===== src/rtl/multicycle_ctrl_pkg.sv =====
// ---------------------------------------------------------------
// ctrl_pkg : state, opcode and datapath-select codes for the core
// Rev 1.0
// ---------------------------------------------------------------
`default_nettype none

package ctrl_pkg;

  typedef enum logic [3:0] {
    RESET_ST      = 4'd0,
    FETCH         = 4'd1,
    FETCH_WAIT    = 4'd2,
    DECODE        = 4'd3,
    EXEC_R        = 4'd4,
    EXEC_I        = 4'd5,
    WB_ALU        = 4'd6,
    MEM_ADDR      = 4'd7,
    MEM_READ      = 4'd8,
    MEM_READ_WAIT = 4'd9,
    WB_LOAD       = 4'd10,
    MEM_WRITE     = 4'd11,
    BRANCH        = 4'd12,
    JAL           = 4'd13,
    LUI           = 4'd14,
    HALT          = 4'd15
  } state_t;

  typedef enum logic [2:0] {
    CLS_R, CLS_I, CLS_LOAD, CLS_STORE, CLS_BRANCH, CLS_JAL, CLS_LUI, CLS_ILLEGAL
  } instr_class_t;

  localparam logic [6:0] OP_R      = 7'b0110011;
  localparam logic [6:0] OP_IMM    = 7'b0010011;
  localparam logic [6:0] OP_LOAD   = 7'b0000011;
  localparam logic [6:0] OP_STORE  = 7'b0100011;
  localparam logic [6:0] OP_BRANCH = 7'b1100011;
  localparam logic [6:0] OP_JAL    = 7'b1101111;
  localparam logic [6:0] OP_LUI    = 7'b0110111;

  localparam logic [2:0] F3_ADD = 3'b000;
  localparam logic [2:0] F3_AND = 3'b111;
  localparam logic [2:0] F3_LD  = 3'b011;
  localparam logic [2:0] F3_SD  = 3'b111;
  localparam logic [2:0] F3_BEQ = 3'b000;
  localparam logic [2:0] F3_BNE = 3'b001;

  localparam logic [2:0] ALU_NOP = 3'b000;
  localparam logic [2:0] ALU_ADD = 3'b001;
  localparam logic [2:0] ALU_SUB = 3'b010;
  localparam logic [2:0] ALU_AND = 3'b011;

  localparam logic [1:0] WB_ALUOUT = 2'd0;
  localparam logic [1:0] WB_MDR    = 2'd1;
  localparam logic [1:0] WB_PC     = 2'd2;
  localparam logic [1:0] WB_IMM    = 2'd3;

  localparam logic [1:0] SRCA_PC    = 2'd0;
  localparam logic [1:0] SRCA_A     = 2'd1;
  localparam logic [1:0] SRCA_OLDPC = 2'd2;

  localparam logic [1:0] SRCB_B    = 2'd0;
  localparam logic [1:0] SRCB_FOUR = 2'd1;
  localparam logic [1:0] SRCB_IMM  = 2'd2;

  localparam logic [2:0] IMM_I = 3'd0;
  localparam logic [2:0] IMM_S = 3'd1;
  localparam logic [2:0] IMM_B = 3'd2;
  localparam logic [2:0] IMM_J = 3'd3;
  localparam logic [2:0] IMM_U = 3'd4;

endpackage

`default_nettype wire


===== src/rtl/multicycle_ctrl_if.sv =====
// ---------------------------------------------------------------
// multicycle_ctrl_if : IR fields/flags in, datapath strobes out
// Rev 1.0
// ---------------------------------------------------------------
`default_nettype none

interface multicycle_ctrl_if;
  logic [6:0] OPCODE;
  logic [2:0] FUNCT3;
  logic       FUNCT7_5;
  logic       ZERO;
  logic       RESET_DP;
  logic       PC_WRITE;
  logic       PC_SRC;
  logic       LOAD_IR;
  logic       LOAD_AB;
  logic       LOAD_ALUOUT;
  logic       LOAD_MDR;
  logic       DMEM_WR;
  logic       REG_WRITE;
  logic [1:0] WB_SEL;
  logic [1:0] ALU_SRC_A;
  logic [1:0] ALU_SRC_B;
  logic [2:0] ALU_OP;
  logic [2:0] IMM_SEL;
  logic       INSTR_DONE;
  logic       ILLEGAL;
  logic [3:0] STATE;

  modport master (
    input  OPCODE, FUNCT3, FUNCT7_5, ZERO,
    output RESET_DP, PC_WRITE, PC_SRC, LOAD_IR, LOAD_AB, LOAD_ALUOUT, LOAD_MDR,
           DMEM_WR, REG_WRITE, WB_SEL, ALU_SRC_A, ALU_SRC_B, ALU_OP, IMM_SEL,
           INSTR_DONE, ILLEGAL, STATE
  );

  modport slave (
    output OPCODE, FUNCT3, FUNCT7_5, ZERO,
    input  RESET_DP, PC_WRITE, PC_SRC, LOAD_IR, LOAD_AB, LOAD_ALUOUT, LOAD_MDR,
           DMEM_WR, REG_WRITE, WB_SEL, ALU_SRC_A, ALU_SRC_B, ALU_OP, IMM_SEL,
           INSTR_DONE, ILLEGAL, STATE
  );
endinterface

`default_nettype wire


===== src/rtl/multicycle_ctrl_decode.sv =====
// ---------------------------------------------------------------
// ctrl_decode : IR fields to instruction class, imm format, R-op
// Rev 1.0
// ---------------------------------------------------------------
`default_nettype none

module ctrl_decode
  import ctrl_pkg::*;
(
  input  logic [6:0]   opcode,
  input  logic [2:0]   funct3,
  input  logic         funct7_5,
  output instr_class_t iclass,
  output logic [2:0]   imm_sel,
  output logic [2:0]   r_alu_op,
  output logic         legal
);

  always_comb begin
    iclass   = CLS_ILLEGAL;
    imm_sel  = IMM_I;
    r_alu_op = ALU_ADD;
    unique case (opcode)
      OP_R: begin
        if (funct3 == F3_ADD) begin
          iclass   = CLS_R;
          r_alu_op = funct7_5 ? ALU_SUB : ALU_ADD;
        end else if (funct3 == F3_AND) begin
          iclass   = CLS_R;
          r_alu_op = ALU_AND;
        end
      end
      OP_IMM:    if (funct3 == F3_ADD) iclass = CLS_I;
      OP_LOAD:   if (funct3 == F3_LD)  iclass = CLS_LOAD;
      OP_STORE: begin
        imm_sel = IMM_S;
        if (funct3 == F3_SD) iclass = CLS_STORE;
      end
      OP_BRANCH: begin
        imm_sel = IMM_B;
        if (funct3 == F3_BEQ || funct3 == F3_BNE) iclass = CLS_BRANCH;
      end
      OP_JAL: begin
        imm_sel = IMM_J;
        iclass  = CLS_JAL;
      end
      OP_LUI: begin
        imm_sel = IMM_U;
        iclass  = CLS_LUI;
      end
      default: ;
    endcase
  end

  assign legal = (iclass != CLS_ILLEGAL);

endmodule

`default_nettype wire


===== src/rtl/multicycle_ctrl.sv =====
// ---------------------------------------------------------------
// multicycle_ctrl : single FSM driving every datapath strobe/select
// Rev 1.0
// ---------------------------------------------------------------
`default_nettype none

module multicycle_ctrl
  import ctrl_pkg::*;
(
  input  logic CLK,
  input  logic RST,
  multicycle_ctrl_if.master bus
);

  state_t       state_q, state_d;
  instr_class_t iclass;
  logic [2:0]   dec_imm_sel;
  logic [2:0]   r_alu_op;
  logic         legal;
  logic         br_taken;

  ctrl_decode u_decode (
    .opcode   (bus.OPCODE),
    .funct3   (bus.FUNCT3),
    .funct7_5 (bus.FUNCT7_5),
    .iclass   (iclass),
    .imm_sel  (dec_imm_sel),
    .r_alu_op (r_alu_op),
    .legal    (legal)
  );

  // Async reset forces RESET_ST, so every strobe drops the moment RST falls.
  always_ff @(posedge CLK or negedge RST) begin
    if (!RST) state_q <= RESET_ST;
    else      state_q <= state_d;
  end

  assign br_taken = ((bus.FUNCT3 == F3_BEQ) &&  bus.ZERO) ||
                    ((bus.FUNCT3 == F3_BNE) && !bus.ZERO);

  always_comb begin
    state_d         = state_q;
    bus.RESET_DP    = 1'b0;
    bus.PC_WRITE    = 1'b0;
    bus.PC_SRC      = 1'b0;
    bus.LOAD_IR     = 1'b0;
    bus.LOAD_AB     = 1'b0;
    bus.LOAD_ALUOUT = 1'b0;
    bus.LOAD_MDR    = 1'b0;
    bus.DMEM_WR     = 1'b0;
    bus.REG_WRITE   = 1'b0;
    bus.WB_SEL      = WB_ALUOUT;
    bus.ALU_SRC_A   = SRCA_PC;
    bus.ALU_SRC_B   = SRCB_B;
    bus.ALU_OP      = ALU_NOP;
    bus.INSTR_DONE  = 1'b0;
    bus.ILLEGAL     = 1'b0;
    bus.STATE       = state_q;
    bus.IMM_SEL     = (state_q == RESET_ST) ? IMM_I : dec_imm_sel;

    unique case (state_q)
      RESET_ST: begin
        bus.RESET_DP = 1'b1;
        state_d      = FETCH;
      end
      FETCH: state_d = FETCH_WAIT;
      FETCH_WAIT: begin
        bus.LOAD_IR   = 1'b1;
        bus.PC_WRITE  = 1'b1;
        bus.ALU_SRC_B = SRCB_FOUR;
        bus.ALU_OP    = ALU_ADD;
        state_d       = DECODE;
      end
      DECODE: begin
        // Branch/jump target is precomputed here so BRANCH and JAL can use ALUOUT.
        bus.LOAD_AB     = 1'b1;
        bus.LOAD_ALUOUT = 1'b1;
        bus.ALU_SRC_A   = SRCA_OLDPC;
        bus.ALU_SRC_B   = SRCB_IMM;
        bus.ALU_OP      = ALU_ADD;
        unique case (iclass)
          CLS_R:                state_d = EXEC_R;
          CLS_I:                state_d = EXEC_I;
          CLS_LOAD, CLS_STORE:  state_d = MEM_ADDR;
          CLS_BRANCH:           state_d = BRANCH;
          CLS_JAL:              state_d = JAL;
          CLS_LUI:              state_d = LUI;
          default:              state_d = HALT;
        endcase
      end
      EXEC_R: begin
        bus.LOAD_ALUOUT = 1'b1;
        bus.ALU_SRC_A   = SRCA_A;
        bus.ALU_OP      = r_alu_op;
        state_d         = WB_ALU;
      end
      EXEC_I, MEM_ADDR: begin
        bus.LOAD_ALUOUT = 1'b1;
        bus.ALU_SRC_A   = SRCA_A;
        bus.ALU_SRC_B   = SRCB_IMM;
        bus.ALU_OP      = ALU_ADD;
        if (state_q == EXEC_I)         state_d = WB_ALU;
        else if (iclass == CLS_LOAD)   state_d = MEM_READ;
        else                           state_d = MEM_WRITE;
      end
      WB_ALU: begin
        bus.REG_WRITE  = 1'b1;
        bus.INSTR_DONE = 1'b1;
        state_d        = FETCH;
      end
      MEM_READ: state_d = MEM_READ_WAIT;
      MEM_READ_WAIT: begin
        bus.LOAD_MDR = 1'b1;
        state_d      = WB_LOAD;
      end
      WB_LOAD: begin
        bus.REG_WRITE  = 1'b1;
        bus.WB_SEL     = WB_MDR;
        bus.INSTR_DONE = 1'b1;
        state_d        = FETCH;
      end
      MEM_WRITE: begin
        bus.DMEM_WR    = 1'b1;
        bus.INSTR_DONE = 1'b1;
        state_d        = FETCH;
      end
      BRANCH: begin
        bus.ALU_SRC_A  = SRCA_A;
        bus.ALU_OP     = ALU_SUB;
        bus.PC_SRC     = 1'b1;
        bus.PC_WRITE   = br_taken;
        bus.INSTR_DONE = 1'b1;
        state_d        = FETCH;
      end
      JAL: begin
        bus.PC_WRITE   = 1'b1;
        bus.PC_SRC     = 1'b1;
        bus.REG_WRITE  = 1'b1;
        bus.WB_SEL     = WB_PC;
        bus.INSTR_DONE = 1'b1;
        state_d        = FETCH;
      end
      LUI: begin
        bus.REG_WRITE  = 1'b1;
        bus.WB_SEL     = WB_IMM;
        bus.INSTR_DONE = 1'b1;
        state_d        = FETCH;
      end
      HALT: bus.ILLEGAL = 1'b1;
      default: state_d = RESET_ST;
    endcase
  end

  logic unused_legal;
  assign unused_legal = legal;

endmodule

`default_nettype wire


===== src/flat_wrapper.sv =====
// flat-port wrapper written by rule: the top's interface ports become plain ports
module multicycle_ctrl_flat import ctrl_pkg::*;
  (CLK, RST, bus_OPCODE, bus_FUNCT3, bus_FUNCT7_5, bus_ZERO, bus_RESET_DP, bus_PC_WRITE, bus_PC_SRC, bus_LOAD_IR, bus_LOAD_AB, bus_LOAD_ALUOUT, bus_LOAD_MDR, bus_DMEM_WR, bus_REG_WRITE, bus_WB_SEL, bus_ALU_SRC_A, bus_ALU_SRC_B, bus_ALU_OP, bus_IMM_SEL, bus_INSTR_DONE, bus_ILLEGAL, bus_STATE);
  multicycle_ctrl_if bus_i ();
  input  logic CLK;
  input  logic RST;
  input wire logic [$bits(bus_i.OPCODE)-1:0] bus_OPCODE;
  input wire logic [$bits(bus_i.FUNCT3)-1:0] bus_FUNCT3;
  input wire logic [$bits(bus_i.FUNCT7_5)-1:0] bus_FUNCT7_5;
  input wire logic [$bits(bus_i.ZERO)-1:0] bus_ZERO;
  output wire logic [$bits(bus_i.RESET_DP)-1:0] bus_RESET_DP;
  output wire logic [$bits(bus_i.PC_WRITE)-1:0] bus_PC_WRITE;
  output wire logic [$bits(bus_i.PC_SRC)-1:0] bus_PC_SRC;
  output wire logic [$bits(bus_i.LOAD_IR)-1:0] bus_LOAD_IR;
  output wire logic [$bits(bus_i.LOAD_AB)-1:0] bus_LOAD_AB;
  output wire logic [$bits(bus_i.LOAD_ALUOUT)-1:0] bus_LOAD_ALUOUT;
  output wire logic [$bits(bus_i.LOAD_MDR)-1:0] bus_LOAD_MDR;
  output wire logic [$bits(bus_i.DMEM_WR)-1:0] bus_DMEM_WR;
  output wire logic [$bits(bus_i.REG_WRITE)-1:0] bus_REG_WRITE;
  output wire logic [$bits(bus_i.WB_SEL)-1:0] bus_WB_SEL;
  output wire logic [$bits(bus_i.ALU_SRC_A)-1:0] bus_ALU_SRC_A;
  output wire logic [$bits(bus_i.ALU_SRC_B)-1:0] bus_ALU_SRC_B;
  output wire logic [$bits(bus_i.ALU_OP)-1:0] bus_ALU_OP;
  output wire logic [$bits(bus_i.IMM_SEL)-1:0] bus_IMM_SEL;
  output wire logic [$bits(bus_i.INSTR_DONE)-1:0] bus_INSTR_DONE;
  output wire logic [$bits(bus_i.ILLEGAL)-1:0] bus_ILLEGAL;
  output wire logic [$bits(bus_i.STATE)-1:0] bus_STATE;
  assign bus_i.OPCODE = bus_OPCODE;
  assign bus_i.FUNCT3 = bus_FUNCT3;
  assign bus_i.FUNCT7_5 = bus_FUNCT7_5;
  assign bus_i.ZERO = bus_ZERO;
  assign bus_RESET_DP = bus_i.RESET_DP;
  assign bus_PC_WRITE = bus_i.PC_WRITE;
  assign bus_PC_SRC = bus_i.PC_SRC;
  assign bus_LOAD_IR = bus_i.LOAD_IR;
  assign bus_LOAD_AB = bus_i.LOAD_AB;
  assign bus_LOAD_ALUOUT = bus_i.LOAD_ALUOUT;
  assign bus_LOAD_MDR = bus_i.LOAD_MDR;
  assign bus_DMEM_WR = bus_i.DMEM_WR;
  assign bus_REG_WRITE = bus_i.REG_WRITE;
  assign bus_WB_SEL = bus_i.WB_SEL;
  assign bus_ALU_SRC_A = bus_i.ALU_SRC_A;
  assign bus_ALU_SRC_B = bus_i.ALU_SRC_B;
  assign bus_ALU_OP = bus_i.ALU_OP;
  assign bus_IMM_SEL = bus_i.IMM_SEL;
  assign bus_INSTR_DONE = bus_i.INSTR_DONE;
  assign bus_ILLEGAL = bus_i.ILLEGAL;
  assign bus_STATE = bus_i.STATE;
  multicycle_ctrl u_core (.CLK(CLK), .RST(RST), .bus(bus_i));
endmodule

===== config.mk =====
export PLATFORM = ihp-sg13g2
export DESIGN_NAME = multicycle_ctrl_flat
export DESIGN_NICKNAME = d
export VERILOG_FILES = /design/src/rtl/multicycle_ctrl_pkg.sv /design/src/rtl/multicycle_ctrl_if.sv /design/src/rtl/multicycle_ctrl_decode.sv /design/src/rtl/multicycle_ctrl.sv /design/src/flat_wrapper.sv
export SDC_FILE = /design/constraint.sdc
export NUM_CORES = 1
export LEC_CHECK = 0
export BUFFER_PORTS_ARGS = -buffer_cell sg13g2_buf_2
export CORE_AREA = 20 20 83 86
export DETAILED_ROUTE_END_ITERATION = 10
export DIE_AREA = 0 0 103 106
export GPL_TIMING_DRIVEN = 0
export PLACE_DENSITY = 0.57
export SYNTH_ARGS = -nofsm -noshare
export SYNTH_HDL_FRONTEND = slang
export SYNTH_SLANG_ARGS = --single-unit

===== constraint.sdc =====
create_clock -name CLK -period 2.57 [get_ports CLK]
set_input_delay 0.1285 -clock CLK [delete_from_list [all_inputs] [get_ports CLK]]
set_output_delay 0.1285 -clock CLK [all_outputs]
set_load 0.02 [all_outputs]

==> results.toml <==
[final_layout]
diodes = 0
layout-drive-gt1-share_pct = 30.5
synthToLayoutAreaGrowth_pct = 34.0
final_nets = 183
largest_reg_flops = 4
final_util_pct = 44.4

[cts]
clockBufferDepth = 2
postCtsHoldBufs = 0
clkSinkCount = 4
cts_setup_buffers = 0
cts_root_buf = "buf_2"
cts_resized = 0
cts_buffers = 3
htreeDepth = 1
cts_tree = "done"
clk_latency_ns = 0.13
path_clk_slew_ns = 0.03

[yosys]
netlist.area_leader.share_pct = 15.7
synth_largest_area_cell = "dfrbpq_1"
synth_cell_types = 27
synth_area_sq_um = 1250
syn_nets = 133
yosys_warnings = 1
synth.most_common_cell = "o21ai_1"
synth_top_cells_by_count = "16 x o21ai_1, 15 x nor2_1, 14 x nand2_1"
synth_seq_cells = 4
synth-seq-area-share_pct = 15.7
synth_flop_cell = "dfrbpq_1"
ys_top_cells_by_area = "dfrbpq_1 16%, o21ai_1 12%, nor2_1 8.7%, a21oi_1 8.7%, nand2_1 8.1%"
syn_inst = 119
syn_area_per_cell_sq_um = 10.5

[floorplanning]
rows = 16
coreArea_sq_um = 3770
ios = 41
start_util_pct = 33.1
die-width_um = 103
die_area_sq_um = 10900
die_h_um = 106
num_tap_cells = 0

[global_routing]
grt_pass1_wl_mm = 5.64
gr-total-overflow = 0
grt_usage_pct = 4.58
antenna_found_initial = 0
grt_max_degree = 9
grt_pass1_vias = 944

[sta]
fmax_mhz = 770
drv_fanout = 0
hold_violations = 0
rsz0062_at_grt = "false"
setup_ws_ns = 1.27
max_slew_margin_pct = 91.1
setup_viol = 0
finClkSkew_ns = 0.000661
worst_pin_slew_ns = 0.223
hold_ws_ns = 0.194
period_needed_ns = 1.30
final_max_slew_viol_count = 0
setup-tns-final_ns = 0
post-route-period-util_pct = 50.5

[critical_path]
crit_required_ns = 2.44
critical_path.endpoint_type = "output pin"
reg2reg_depth = 7
crit_arrival_ns = 1.17
crit_type = "reg -> out"
crit_path_start_kind = "flip-flop"
path_max_fanout = 8

[worst_hold_path]
hp-class = "in -> async"

[status]
outcome = "finished, final reports clean"

[detailed_routing]
wl_per_cell_um = 21.7
ant_nets = 0
viasPerCell = 5.57
via_count = 931
drt_first_iter_violations = 49
drc = 0
wl_mm = 3.63
drtPass1Iterations = 4

[placement]
place_congestion = 0.512
place_hpwl_mm = 3.13
port_buffers = 39
preCtsSetupSlack_ns = 1.38

[flow_run]
drv_cap = 0

[power]
p_leak_nw = 131
powerDensity_nw_per_um2 = 398
vdd_drop_max_uv = 1730
## placed cells by master, fill, tap and decap left out, types with 4 or more instances in the layout
| cell type | n |
|---|---|
| nor2_1 | 15 |
| dfrbpq_1 | 4 |
| nand2b_1 | 5 |
| nand3_1 | 5 |
| a21oi_1 | 12 |
| nor3_1 | 5 |
| buf_2 | 44 |
| o21ai_1 | 16 |
| inv_1 | 6 |
| nand2_1 | 14 |
| or2_1 | 5 |
| buf_1 | 11 |
## where the power goes
| part | total (mW) | internal, mW | switching, mW |
|---|---|---|---|
| clock network | 0.0365 | 0.0227 | 0.0137 |
| logic | 0.485 | 0.182 | 0.302 |
| registers | 0.146 | 0.127 | 0.0186 |
| total | 0.667 | 0.332 | 0.335 |
## worst max-delay path: stages, from the launching register on
cell,delay (ns)
dfrbpq_1,0.19
buf_2,0.10
buf_1,0.17
nand2_1,0.23
a21oi_1,0.13
a21o_1,0.12
buf_2,0.10
## path summary, 6_finish.rpt
path | from | endpoint | slack [ns]
setup / recovery | u_core.bus.STATE[1]$_DFFE_PN0P_ | bus_ALU_OP[0] | 1.27
hold / removal | RST | u_core.bus.STATE[0]$_DFFE_PN0P_ | 0.19
setup reg to reg | u_core.bus.STATE[1]$_DFFE_PN0P_ | u_core.bus.STATE[0]$_DFFE_PN0P_ | 1.39
hold reg to reg | u_core.bus.STATE[1]$_DFFE_PN0P_ | u_core.bus.STATE[2]$_DFFE_PN0P_ | 0.39
max in group asynchronous | RST | u_core.bus.STATE[3]$_DFFE_PN0P_ | 2.36
min in group CLK | bus_OPCODE[1] | u_core.bus.STATE[0]$_DFFE_PN0P_ | 0.37
## through the flow
stage	cells	area, sq um	total power, mW
after floorplan	119	1250	0.446
after global placement	158	1600	0.623
after detailed placement	164	1650	0.637
after CTS	167	1670	0.677
after global routing	167	1670	0.722
final	167	1670	0.667
## metal layers
| layer | wire, um | global-route usage, % | vias up | part of all wire (%) |
|---|---|---|---|---|
| Metal1 | - | - | 511 | - |
| Metal2 | 2000 | 12.1 | 412 | 55 |
| Metal3 | 1590 | 6.98 | 8 | 44 |
| Metal4 | 40 | 0 | 0 | 1.1 |
| Metal5 | 0 | 0 | - | 0 |
## layout make-up
cell class | instances | area, sq um
buffer | 7 | 54.4
clock buffer | 3 | 27.2
sequential | 4 | 196
tie | 1 | 7.26
inverter | 6 | 32.7
fill | 278 | 2100
timing repair buffer | 45 | 397
multi-input combinational | 101 | 960
## logic make-up (layout without fill, tap and decap cells)
kind of cell / Yosys count / after routing / synth area share (%)
other: 1 / 1 / 0.581
and+or+nand+nor: 66 / 66 / 48.6
buffers and inverters: 13 / 61 / 6.97
AOI/OAI and AO/OA: 33 / 33 / 25.8
DFF: 4 / 4 / 15.7
xor gates and xnor gates: 2 / 2 / 2.32
Power figures use the tool's default switching activity.
